--- src/rtl/menu_input_pkg.sv ---
// Shared constants for the Pong pause-menu control path.
// Cursor encodings are also used by main_fsm and the menu renderers.
package menu_input_pkg;

    localparam logic MENU_CONTINUE = 1'b0;
    localparam logic MENU_RESTART  = 1'b1;

    localparam int DEBOUNCE_CYCLES_DEFAULT = 16;

    typedef struct packed {
        logic level;
        logic rise;
    } chan_t;

endpackage

--- src/rtl/menu_input_if.sv ---
// Joystick/menu bundle between the board pins, menu_input and main_fsm.
// master drives raw contacts and menu_active; slave is menu_input.
interface menu_input_if;

    logic button_raw;
    logic up_raw;
    logic down_raw;
    logic menu_active;
    logic enter;
    logic enter_pulse;
    logic value;

    modport master (
        output button_raw, up_raw, down_raw, menu_active,
        input  enter, enter_pulse, value
    );

    modport slave (
        input  button_raw, up_raw, down_raw, menu_active,
        output enter, enter_pulse, value
    );

endinterface

--- src/rtl/menu_input_debouncer.sv ---
// One joystick contact: 2-flop synchroniser, stability counter,
// debounced level and a registered rising-edge flag.
module input_debouncer #(
    parameter int DEBOUNCE_CYCLES = 16
) (
    input  logic clock,
    input  logic reset,
    input  logic raw,
    output logic level,
    output logic rise
);

    localparam int CW = $clog2(DEBOUNCE_CYCLES);
    localparam logic [CW-1:0] LAST = CW'(DEBOUNCE_CYCLES - 1);

    logic          r_s1;
    logic          r_s2;
    logic          r_st;
    logic          r_rise;
    logic [CW-1:0] r_cnt;
    logic          w_accept;

    // Enough consecutive disagreeing samples to accept the new level
    assign w_accept = (r_s2 != r_st) && (r_cnt == LAST);

    always_ff @(posedge clock) begin
        if (!reset) begin
            r_s1   <= 1'b0;
            r_s2   <= 1'b0;
            r_st   <= 1'b0;
            r_rise <= 1'b0;
            r_cnt  <= '0;
        end else begin
            r_s1   <= raw;
            r_s2   <= r_s1;
            r_rise <= w_accept & r_s2;
            if (r_s2 == r_st) begin
                r_cnt <= '0;
            end else if (w_accept) begin
                r_st  <= r_s2;
                r_cnt <= '0;
            end else begin
                r_cnt <= r_cnt + CW'(1);
            end
        end
    end

    assign level = r_st;
    assign rise  = r_rise;

endmodule

--- src/rtl/menu_input.sv ---
// Joystick front-end: debounced enter level/pulse and the
// Continue/Restart cursor sampled by main_fsm in PAUSE.
module menu_input
    import menu_input_pkg::*;
#(
    parameter int DEBOUNCE_CYCLES = DEBOUNCE_CYCLES_DEFAULT
) (
    input  logic          clock,
    input  logic          reset,
    menu_input_if.slave   bus
);

    chan_t w_btn;
    chan_t w_up;
    chan_t w_dn;
    logic  r_menu_d;
    logic  r_value;
    logic  w_value_nxt;

    input_debouncer #(.DEBOUNCE_CYCLES(DEBOUNCE_CYCLES)) u_btn (
        .clock (clock),
        .reset (reset),
        .raw   (bus.button_raw),
        .level (w_btn.level),
        .rise  (w_btn.rise)
    );

    input_debouncer #(.DEBOUNCE_CYCLES(DEBOUNCE_CYCLES)) u_up (
        .clock (clock),
        .reset (reset),
        .raw   (bus.up_raw),
        .level (w_up.level),
        .rise  (w_up.rise)
    );

    input_debouncer #(.DEBOUNCE_CYCLES(DEBOUNCE_CYCLES)) u_dn (
        .clock (clock),
        .reset (reset),
        .raw   (bus.down_raw),
        .level (w_dn.level),
        .rise  (w_dn.rise)
    );

    // Selection is frozen while enter is held so main_fsm sees a stable choice
    always_comb begin
        w_value_nxt = r_value;
        if (!bus.menu_active || !r_menu_d) begin
            w_value_nxt = MENU_CONTINUE;
        end else if (w_btn.level) begin
            w_value_nxt = r_value;
        end else if (w_up.rise && w_dn.rise) begin
            w_value_nxt = r_value;
        end else if (w_dn.rise) begin
            w_value_nxt = MENU_RESTART;
        end else if (w_up.rise) begin
            w_value_nxt = MENU_CONTINUE;
        end
    end

    always_ff @(posedge clock) begin
        if (!reset) begin
            r_menu_d <= 1'b0;
            r_value  <= MENU_CONTINUE;
        end else begin
            r_menu_d <= bus.menu_active;
            r_value  <= w_value_nxt;
        end
    end

    assign bus.enter       = w_btn.level;
    assign bus.enter_pulse = w_btn.rise;
    assign bus.value       = r_value;

endmodule

--- src/flat_wrapper.sv ---
// flat-port wrapper written by rule: the top's interface ports become plain ports
module menu_input_flat import menu_input_pkg::*;
#(
    parameter int DEBOUNCE_CYCLES = DEBOUNCE_CYCLES_DEFAULT
)
  (clock, reset, bus_button_raw, bus_up_raw, bus_down_raw, bus_menu_active, bus_enter, bus_enter_pulse, bus_value);
  menu_input_if bus_i ();
  input  logic clock;
  input  logic reset;
  input wire logic [$bits(bus_i.button_raw)-1:0] bus_button_raw;
  input wire logic [$bits(bus_i.up_raw)-1:0] bus_up_raw;
  input wire logic [$bits(bus_i.down_raw)-1:0] bus_down_raw;
  input wire logic [$bits(bus_i.menu_active)-1:0] bus_menu_active;
  output wire logic [$bits(bus_i.enter)-1:0] bus_enter;
  output wire logic [$bits(bus_i.enter_pulse)-1:0] bus_enter_pulse;
  output wire logic [$bits(bus_i.value)-1:0] bus_value;
  assign bus_i.button_raw = bus_button_raw;
  assign bus_i.up_raw = bus_up_raw;
  assign bus_i.down_raw = bus_down_raw;
  assign bus_i.menu_active = bus_menu_active;
  assign bus_enter = bus_i.enter;
  assign bus_enter_pulse = bus_i.enter_pulse;
  assign bus_value = bus_i.value;
  menu_input #(.DEBOUNCE_CYCLES(DEBOUNCE_CYCLES)) u_core (.clock(clock), .reset(reset), .bus(bus_i));
endmodule
--- config.mk ---
export PLATFORM = asap7
export DESIGN_NAME = menu_input_flat
export DESIGN_NICKNAME = d
export VERILOG_FILES = /design/src/rtl/menu_input_pkg.sv /design/src/rtl/menu_input_if.sv /design/src/rtl/menu_input_debouncer.sv /design/src/rtl/menu_input.sv /design/src/flat_wrapper.sv
export SDC_FILE = /design/constraint.sdc
export NUM_CORES = 1
export LEC_CHECK = 0
export ABC_CLOCK_PERIOD_IN_PS = 240
export BUFFER_PORTS_ARGS = -buffer_cell BUFx2_ASAP7_75t_R
export CAP_MARGIN = 20
export CORE_UTILIZATION = 45
export CORNER = TC
export CTS_CLUSTER_SIZE = 12
export DETAILED_ROUTE_END_ITERATION = 7
export SYNTH_ARGS = -nofsm -noshare
export SYNTH_HDL_FRONTEND = slang
export SYNTH_HIERARCHICAL = 1
export SYNTH_MINIMUM_KEEP_SIZE = 0
export SYNTH_SLANG_ARGS = --single-unit
--- constraint.sdc ---
# times in ps, capacitances in fF
create_clock -name clock -period 240 [get_ports clock]
set_input_delay 24 -clock clock [delete_from_list [all_inputs] [get_ports clock]]
set_output_delay 24 -clock clock [all_outputs]
set_load 0.5 [all_outputs]
==> results of run 1 <==
==> cell usage in the layout (no fill, tap or decap), drive strengths merged, types with 2 or more instances in the layout <==
master	n
DFFHQN	26
BUF	19
INV	16
AND3	12
AND2	10
NAND2	6
XOR2	6
OA211	4
OR4	3
AND4	3
OR3	3
OAI21	3
OA21	2
==> path summary, 6_finish.rpt <==
kind	startpoint	endpoint	slack, ps	depth (start not counted)
max reg2reg	u_core/u_up/r_cnt[0]	u_core/u_up/rise	49	3
min reg2reg	u_core/u_up/r_s1	u_core/u_up/r_s2	57	2
min	bus_menu_active	u_core/r_menu_d	4	3
max	u_core/u_btn/level	bus_enter	47	2
==> layout make-up <==
| class | instances | area, um2 |
|---|---|---|
| fillers | 155 | 13.3 |
| repair buffers | 15 | 1.09 |
| inverters | 16 | 0.758 |
| well taps | 40 | 1.17 |
| multi-input cells | 53 | 5.48 |
| flip-flops and latches | 26 | 7.58 |
| clock buffers | 4 | 0.335 |
==> layer usage <==
layer / global-route usage, % / up-vias
M7: 0 / -
M6: 0 / 0
M5: 1.32 / 0
M4: 1.87 / 2
M3: 6.57 / 15
M2: 9.14 / 381
M1: - / 346
==> per-stage QoR <==
step | hold WS [ps] | total power (uW) | setup slack, ps
final | 3.56 | 198 | 47.1
after global routing | 1.24 | 203 | 38.6
after CTS | 0.194 | 198 | 44.6
after detailed placement | 46.7 | 144 | 52.9
after global placement | 46.6 | 144 | 53.7
after floorplan | 25.9 | 141 | 58.7
==> power by group <==
group	total [uW]	switching (uW)	internal [uW]
Clock	57.9	37.3	20.6
Sequential	130	1.37	129
Combinational	9.89	3.96	5.92
Total	198	42.7	155
==> critical path, stage by stage (launching register included) <==
cell and delay (ps):
DFFHQNx1 72, INVx1 25, BUFx2 23
==> out/summary.txt, run 1 <==
========================================================================================
Clk sink count ............................................................           26
Antenna Cells .............................................................            0
Cell count after synthesis ................................................           95
Number of global-route vias before repair .................................          745
Area overhead of the layout relative to synthesis .........................        18.8%
Highest routed metal layer ................................................           M5
Minimum period implied by the final worst setup slack .....................       193 ps
Pwr dens .................................................................. 12,000 nW/um2
WL per Instance ...........................................................      1.04 um
Number of cell rows .......................................................           20
Total Negative Setup Slacks ...............................................         0 ps
Cts hold-fix bufs .........................................................            4
Finished Core Util ........................................................        55.2%
Worst-path fanout max .....................................................            4
CTS clk-pin slew, worst paths .............................................        43 ps
Max-cap violations ........................................................            0
Global Route Usage Sum ....................................................        3.82%
Run status ................................................................ finished clean
Crit end category .........................................................   output pin
Arrival time at the worst endpoint ........................................       169 ps
Largest net degree at the start of global routing .........................           23
Clock network latency to the later pin of the worst-skew pair .............        50 ps
Netlist Area Pre-Place ....................................................     13.8 um2
Total length of routed wires ..............................................       160 um
Worst slew pin tran .......................................................      68.3 ps
Number of antenna-violating nets in the routed design .....................            0
Clock buffer depth ........................................................            2
Headroom to the max-slew limit ............................................        78.7%
Number of setup buffers added after CTS ...................................            0
Core outline area .........................................................     29.7 um2
Chip width ................................................................      7.54 um
Placed standard-cell area .................................................     15.6 um2
Min-Delay Path Class ...................................................... input pin to flip-flop
Syn. warnings .............................................................           36
Leakage Power .............................................................    0.0143 uW
Timing-limited maximum frequency ..........................................     5.18 GHz
CTS tree ..................................................................         done
Setup repair after global routing missed its margin .......................           no
Effective utilization at floorplan ........................................        46.5%
Final count of pins violating max slew ....................................            0
Synthesized Nets ..........................................................          101
Number of buffers added by the clock tree synthesis step ..................            3
Critical path class ....................................................... flip-flop to output pin
Nets ......................................................................          121
Number of H-tree branching levels .........................................            1
Via count normalized by instance count ....................................         4.83
Final cell area excluding filler cells ....................................     16.4 um2
M4 wirelength from detailed routing .......................................         8 um
Part of the cycle the worst path needs ....................................        80.4%
Mean cell area of the mapped netlist ......................................    0.145 um2
Startpoint kind of the worst setup timing path ............................    flip-flop
Port bufs .................................................................            8
Setup violation total in the final timing report ..........................            0
Placed cells ..............................................................          143
Sum of routed wire segments on M2 .........................................        79 um
Total count of hold-check failures in the final report ....................            0
Largest regs .............................................................. u_core/u_btn/r_cnt x4, u_core/u_dn/r_cnt x4, u_core/u_up/r_cnt x4
Post-Layout Cell Count ....................................................          154
First-pass GRT wire length ................................................       284 um
Layout cell share with drive strength beyond 1 ............................        44.7%
Worst-case vdd ir drop ....................................................      5.70 mV
GR Overflow Total .........................................................            0
Setup skew after layout ...................................................      4.36 ps
Required arrival time at the worst endpoint ...............................       216 ps
Cells resized by post-CTS repair ..........................................            0
Count of routing violations after the opening detailed-route iteration ....           19
Via count .................................................................          744
Top Ports .................................................................            9
Number of search-and-repair iterations in the first detailed-routing pass .            2
Area of the die ...........................................................     56.9 um2
Half-perimeter wire length of the detailed placement result ...............       116 um
Total M3 wirelength after detailed routing ................................        70 um
Buffer type at the clock tree root ........................................        BUFx2
Detailed-route DRC error count ............................................            0
Last weighted congestion value of the routability-driven placer ...........        0.477
DIE HEIGHT ................................................................      7.54 um
========================================================================================
No activity file was read; power rests on OpenSTA's default activity.
==> run 2: changes to the inputs <==
--- a/config.mk
+++ b/config.mk
@@ -5,7 +5,8 @@
 export SDC_FILE = /design/constraint.sdc
 export NUM_CORES = 1
 export LEC_CHECK = 0
-export ABC_CLOCK_PERIOD_IN_PS = 240
+export ABC_AREA = 1
+export ABC_CLOCK_PERIOD_IN_PS = 180
 export BUFFER_PORTS_ARGS = -buffer_cell BUFx2_ASAP7_75t_R
 export CAP_MARGIN = 20
 export CORE_UTILIZATION = 45
==> constraint.sdc (replaced) <==
# times in ps, capacitances in fF
create_clock -name clock -period 180 [get_ports clock]
set_input_delay 18 -clock clock [delete_from_list [all_inputs] [get_ports clock]]
set_output_delay 18 -clock clock [all_outputs]
set_load 0.5 [all_outputs]
==> run 2 against run 1 <==
Effect of this change:
- clock skew is essentially flat
- count of clock-buffer cells in the layout unchanged
- core utilization down 0.41 points
- power rose by 36%
- register-to-register slack got worse by 36 ps
- setup slack worse by 38 ps
- via count is 7.0% higher
- wire length increased by 8.8%
- clock power grew 35%
- sequential share of layout area fell by 7.7 points
==> out/summary.txt, run 2 <==
========================================================================================
Largest net degree at the start of global routing .........................           17   -26%
Number of H-tree branching levels .........................................            1   unchanged
Most frequent standard cell in the layout excluding fill and tap cells ....     DFFHQNx1
Arrival time at the worst endpoint ........................................       153 ps   -16 ps
Cells resized by post-CTS repair ..........................................            0   unchanged
Area overhead of the layout relative to synthesis .........................        17.1%
Psw .......................................................................      62.1 uW   +46%
Largest regs .............................................................. u_core/u_btn/r_cnt x4, u_core/u_dn/r_cnt x4, u_core/u_up/r_cnt x4
Final count of pins violating max slew ....................................            0   unchanged
Clk sink count ............................................................           26   unchanged
Buffer type at the clock tree root ........................................        BUFx2
Last weighted congestion value of the routability-driven placer ...........        0.472   -0.99%
Half-perimeter wire length of the detailed placement result ...............       134 um   +16%
Crit-path cells ........................................................... INVx2 > BUFx2
Clock buffer depth ........................................................            2   unchanged
Total length of routed wires ..............................................       174 um   +8.8%
Run status ................................................................ finished clean
Placed standard-cell area .................................................     18.7 um2   +20%
Final cell area excluding filler cells ....................................     19.7 um2   +20%
Area used by multi-input combinational logic ..............................     8.03 um2   +47%
Setup skew after layout ...................................................      4.32 ps   -0.0396 ps
Leakage Power .............................................................    0.0167 uW   +17%
Global Route Usage Sum ....................................................        3.90%   +0.080 points
Startpoint kind of the worst setup timing path ............................    flip-flop
Headroom to the max-slew limit ............................................        71.2%   -7.5 points
Source of the worst hold timing path ...................................... bus_button_raw
Number of buffers added by the clock tree synthesis step ..................            3   unchanged
Max stage delay cell, worst path ..........................................     DFFHQNx1
Antenna Cells .............................................................            0   unchanged
Synthesized Nets ..........................................................          121   +20%
Detailed-route DRC error count ............................................            0   unchanged
Timing-limited maximum frequency ..........................................     5.86 GHz
First-pass GRT wire length ................................................       324 um   +14%
Core outline area .........................................................     35.9 um2   +21%
Minimum period implied by the final worst setup slack .....................       171 ps
Crit-path max cell delay ..................................................        69 ps   -3 ps
Number of search-and-repair iterations in the first detailed-routing pass .            2   unchanged
Internal Dissipation ......................................................       207 uW   +34%
Reg-to-reg critical path endpoint ......................................... u_core/u_btn/r_cnt[0]
Effective utilization at floorplan ........................................        46.8%   +0.32 points
Number of antenna-violating nets in the routed design .....................            0   unchanged
Layout cell share with drive strength beyond 1 ............................        43.4%   -1.4 points
CTS tree ..................................................................         done
Total Negative Setup Slacks ...............................................         0 ps   unchanged
Crit. Startpoint .......................................................... u_core/bus.value
Reg2Reg Depth .............................................................            4   +1
Nets ......................................................................          143   +18%
Top Ports .................................................................            9   unchanged
WL per Instance ...........................................................     0.967 um   -7.0%
Number of global-route vias before repair .................................          855   +15%
Part of the cycle the worst path needs ....................................        94.8%
Clock network latency to the later pin of the worst-skew pair .............        50 ps   about the same
Worst-case vdd ir drop ....................................................      3.78 mV   -34%
Worst-path fanout max .....................................................            2   -2
Flop-to-flop setup slack ..................................................        13 ps   -36 ps
Min-Delay Path Class ...................................................... input pin to flip-flop
Syn. warnings .............................................................           36   unchanged
Clock Power Share .........................................................        29.0%   -0.3 points
Netlist Area Pre-Place ....................................................     16.8 um2   +22%
Chip width ................................................................      8.11 um   +7.6%
Total count of hold-check failures in the final report ....................            0   unchanged
Number of fillers in the final layout .....................................          188   +21%
Commonest cells after routing, fill and taps aside ........................ 26 x DFFHQNx1, 21 x INVx1, 19 x BUFx2
Register share of total power .............................................        64.4%   -1.3 points
CTS clk-pin slew, worst paths .............................................        43 ps   about the same
Endpoint, Worst Hold ...................................................... u_core/u_btn/r_s1
Comb pwr share ............................................................         6.6%   +1.6 points
Max-cap violations ........................................................            0   unchanged
Area of the die ...........................................................     65.8 um2   +16%
Worst R2R Start ........................................................... u_core/u_btn/level
Worst slew pin tran .......................................................      92.3 ps   +24.0 ps
Via count normalized by instance count ....................................         4.42   -8.5%
Worst Hold Depth ..........................................................            4   +1
Required arrival time at the worst endpoint ...............................       162 ps   -54 ps
Setup repair after global routing missed its margin .......................           no
Mean cell area of the mapped netlist ......................................    0.146 um2   +0.47%
Via count .................................................................          796   +7.0%
Crit path setup slack, layout .............................................      9.35 ps   -37.7 ps
Crit end category .........................................................   output pin
Number of cell rows .......................................................           22   +10%
Critical path class ....................................................... flip-flop to output pin
GR Overflow Total .........................................................            0   unchanged
Setup violation total in the final timing report ..........................            0   unchanged
Port bufs .................................................................            8   unchanged
Pre-CTS worst setup slack .................................................      17.0 ps   -35.9 ps
Count of routing violations after the opening detailed-route iteration ....            7   -12
Pwr dens .................................................................. 13,700 nW/um2   +14%
Cell count after synthesis ................................................          115   +21%
Reg area ..................................................................     7.58 um2   unchanged
Switching Share ...........................................................        23.0%   +1.5 points
DIE HEIGHT ................................................................      8.11 um   +7.6%
========================================================================================
## run 2: layout make-up
class	count	area share [%]
Multi-Input combinational cell	64	40.8
Sequential cell	26	38.5
Clock buffer	4	1.70
Tap cell	44	6.52
Inverter	25	6.07
Timing Repair Buffer	17	6.37
## run 2: per-layer routing
metal	part of all wire, %	global-route usage [%]	wire length, um	vias up
M2	43	8.07	75	402
M4	4.0	1.44	7	5
M6	0	0	0	0
M3	49	7.72	86	11
M5	2.3	1.90	4	0
M7	0	0	0	-
M1	-	-	-	378
## run 2: worst max path at each step
| stage | to | slack (ps) | depth (start not counted) |
|---|---|---|---|
| 2_1_floorplan | u_core/u_btn/level | 26 | 4 |
| 3_3_place_gp | u_core/u_btn/level | 19 | 4 |
| 3_5_place_dp | u_core/u_btn/level | 17 | 4 |
| 4_1_cts | bus_value | 7 | 2 |
| 5_1_grt | bus_enter | 2 | 2 |
| 6_report | bus_value | 9 | 2 |
## run 2: repair_timing
action	in CTS	in global routing
setup endpoints to repair	1	0
setup buffers	1	0
hold buffers	8	0
endpoints found under the hold margin	5	0
## run 2: worst max-delay path, delay by kind of cell, from the launching register on
family,cells,cell delay (ps)
flip-flops,1,69
buffers and inverters,2,34
## run 2: power by group through the flow
| stage | combinational, uW | clock, uW | sequential [uW] |
|---|---|---|---|
| floorplan | 10.2 | 0 | 181 |
| global placement | 14.9 | 0 | 181 |
| detailed placement | 15.1 | 0 | 181 |
| CTS | 17.9 | 79.8 | 174 |
| global route | 18.7 | 83.7 | 174 |
| finish | 17.9 | 78.1 | 174 |
## run 2: metrics by stage
stage,cells,utilization (%),hold WS [ps],power [uW]
after floorplan,115,-,19.8,191
after global placement,167,52.0,40.8,196
after detailed placement,167,52.0,40.9,197
after CTS,180,54.8,10.7,271
after global routing,180,54.8,8.96,276
final,180,54.8,11.6,270
==> run 3: changes to the inputs <==
--- a/config.mk
+++ b/config.mk
@@ -11,8 +11,10 @@
 export CAP_MARGIN = 20
 export CORE_UTILIZATION = 45
 export CORNER = TC
+export CTS_BUF_LIST = BUFx16f_ASAP7_75t_R
 export CTS_CLUSTER_SIZE = 12
 export DETAILED_ROUTE_END_ITERATION = 7
+export PLACE_DENSITY = 0.7
 export SYNTH_ARGS = -nofsm -noshare
 export SYNTH_HDL_FRONTEND = slang
 export SYNTH_HIERARCHICAL = 1
==> run 3 against run 2 <==
Effect of this change:
- via count decreased by 1.5%
- maximum frequency increased by 2.6%
- non-clock buffer count decreased by 7
- die area unchanged
- sequential power about the same
- first-iteration DRC count increased by 57%
- sequential cell count unchanged
- worst hold slack got worse by 11 ps
- power increased by 38%
- setup slack improved by 4.4 ps
==> out/summary.txt, run 3 (synthesized netlist as in run 2, its figures left out) <==
========================================================================================
M2 Resource Use GR ........................................................        7.82%   -0.25 points
Most frequent standard cell in the layout excluding fill and tap cells ....     DFFHQNx1
Max stage delay cell, worst path ..........................................     DFFHQNx1
Detailed-route DRC error count ............................................            0   unchanged
Total Negative Setup Slacks ...............................................         0 ps   unchanged
Reg area ..................................................................     7.58 um2   unchanged
Crit-path max cell delay ..................................................        63 ps   -5 ps
Finished Core Util ........................................................        55.2%   +0.45 points
Crit-path cells ........................................................... INVx1 > BUFx2
Part of the cycle the worst path needs ....................................        92.4%   -2.4 points
Pre-CTS worst setup slack .................................................      17.9 ps   +0.895 ps
Effective utilization at floorplan ........................................        46.8%   unchanged
Minimum period implied by the final worst setup slack .....................       166 ps   -4.40 ps
Commonest cells after routing, fill and taps aside ........................ 26 x DFFHQNx1, 21 x INVx1, 12 x NOR2x1
Run status ................................................................ finished clean
Count of routing violations after the opening detailed-route iteration ....           11   +4
Setup violation total in the final timing report ..........................            0   unchanged
Required arrival time at the worst endpoint ...............................       162 ps   about the same
Via count .................................................................          784   -1.5%
Worst-path fanout max .....................................................            4   +2
Timing-limited maximum frequency ..........................................     6.02 GHz   +2.6%
Worst path bufs/invs ......................................................            2   unchanged
Area used by multi-input combinational logic ..............................     8.03 um2   unchanged
Port bufs .................................................................            8   unchanged
Area of the die ...........................................................     65.8 um2   unchanged
CTS clk-pin slew, worst paths .............................................        12 ps   -31 ps
Buffer type at the clock tree root ........................................      BUFx16f
Setup skew after layout ...................................................      1.78 ps   -2.54 ps
Chip width ................................................................      8.11 um   unchanged
Clock network latency to the later pin of the worst-skew pair .............        37 ps   -13 ps
Global Route M3 Usage .....................................................        7.09%   -0.63 points
Crit end category .........................................................   output pin
Setup repair after global routing missed its margin .......................           no
Clk sink count ............................................................           26   unchanged
Critical path class ....................................................... flip-flop to output pin
Crit path setup slack, layout .............................................      13.8 ps   +4.40 ps
Total count of hold-check failures in the final report ....................            0   unchanged
Total length of routed wires ..............................................       169 um   -2.9%
Total power after layout ..................................................       371 uW   +38%
Number of buffers added by the clock tree synthesis step ..................            3   unchanged
Number of search-and-repair iterations in the first detailed-routing pass .            2   unchanged
Half-perimeter wire length of the detailed placement result ...............       133 um   -0.82%
Number of H-tree branching levels .........................................            1   unchanged
Area overhead of the layout relative to synthesis .........................        18.0%
Global Route Usage Sum ....................................................        3.86%   -0.041 points
Nets ......................................................................          136   -4.9%
CTS tree ..................................................................         done
Layout cell share with drive strength beyond 1 ............................        40.3%   -3.1 points
Min-Delay Path Class ...................................................... input pin to flip-flop
Pwr dens .................................................................. 18,700 nW/um2   +36%
Number of global-route vias before repair .................................          849   -0.70%
Top Ports .................................................................            9   unchanged
WL per Instance ...........................................................     0.977 um   +1.1%
Worst-case vdd ir drop ....................................................      6.28 mV   +66%
Core outline area .........................................................     35.9 um2   unchanged
Via count normalized by instance count ....................................         4.53   +2.5%
Clock buffer depth ........................................................            2   unchanged
Routing layer with the top usage in global route ..........................           M2
Leakage Power .............................................................    0.0173 uW   +3.7%
Last weighted congestion value of the routability-driven placer ...........        0.461   -2.3%
Headroom to the max-slew limit ............................................        72.0%   +0.84 points
Number of fillers in the final layout .....................................          168   -11%
Antenna Cells .............................................................            0   unchanged
Number of antenna-violating nets in the routed design .....................            0   unchanged
Max-cap violations ........................................................            0   unchanged
Final count of pins violating max slew ....................................            0   unchanged
Startpoint kind of the worst setup timing path ............................    flip-flop
M4 usage ..................................................................        2.12%   +0.69 points
Family with the most delay on the worst path ..............................   flip-flops
First-pass GRT wire length ................................................       316 um   -2.5%
GR Overflow Total .........................................................            0   unchanged
Number of cell rows .......................................................           22   unchanged
Arrival time at the worst endpoint ........................................       148 ps   -4 ps
Worst slew pin tran .......................................................      89.6 ps   -2.67 ps
Largest regs .............................................................. u_core/u_btn/r_cnt x4, u_core/u_dn/r_cnt x4, u_core/u_up/r_cnt x4
Largest net degree at the start of global routing .........................           17   unchanged
DIE HEIGHT ................................................................      8.11 um   unchanged
========================================================================================
-- run 3: changes by cell type in the layout (fill, tap and decap cells not counted) --
cell,delta
BUFx2,-9
BUFx16f,+3
BUFx3,-1
BUFx4f,-1
INVx2,+1
-- run 3: power by group --
group          switching, uW  leakage [uW]  total [uW]  internal [uW]
sequential              2.11       0.00574         177            175
clock                   61.0       0.00159         178            117
combinational           8.81        0.0100        15.7           6.86
-- run 3: routing by layer --
| metal | routed length, um | up-vias |
|---|---|---|
| M4 | 10 | 7 |
| M2 | 73 | 394 |
| M3 | 79 | 19 |
| M5 | 5 | 0 |
| M6 | 0 | 0 |
| M1 | - | 364 |
| M7 | 0 | - |
-- run 3: area by class of cell --
class | instances | area share, %
repair buffers | 10 | 3.67
clock inverters | 1 | 0.294
inverters | 25 | 6.02
flip-flops and latches | 26 | 38.2
clock buffers | 3 | 4.85
multi-input cells | 64 | 40.5
well taps | 44 | 6.47
-- run 3: final timing paths --
path | startpoint | to | slack, ps | cells past startpoint
setup reg to reg | u_core/u_btn/r_cnt[0] | u_core/u_btn/level | 24 | 4
hold / removal | bus_button_raw | u_core/u_btn/r_s1 | 0.2 | 2
hold reg to reg | u_core/u_btn/r_s1 | u_core/u_btn/r_s2 | 49 | 1
setup / recovery | u_core/u_btn/level | bus_enter | 14 | 2
-- run 3: per-stage QoR --
step                      cells  hold WS, ps  instance area [um2]
after global placement      167         40.6                 18.7
after floorplan             115         19.8                 16.8
after CTS                   171       0.0193                 19.7
after detailed placement    167         40.8                 18.7
after global routing        173        0.728                 19.8
final                       173        0.239                 19.8
-- run 3: repair_timing --
| item | in CTS | in global routing |
|---|---|---|
| gates resized for setup | 0 | 0 |
| endpoints found under the hold margin | 0 | 2 |
| setup buffers | 0 | 0 |
| hold buffers | 0 | 2 |
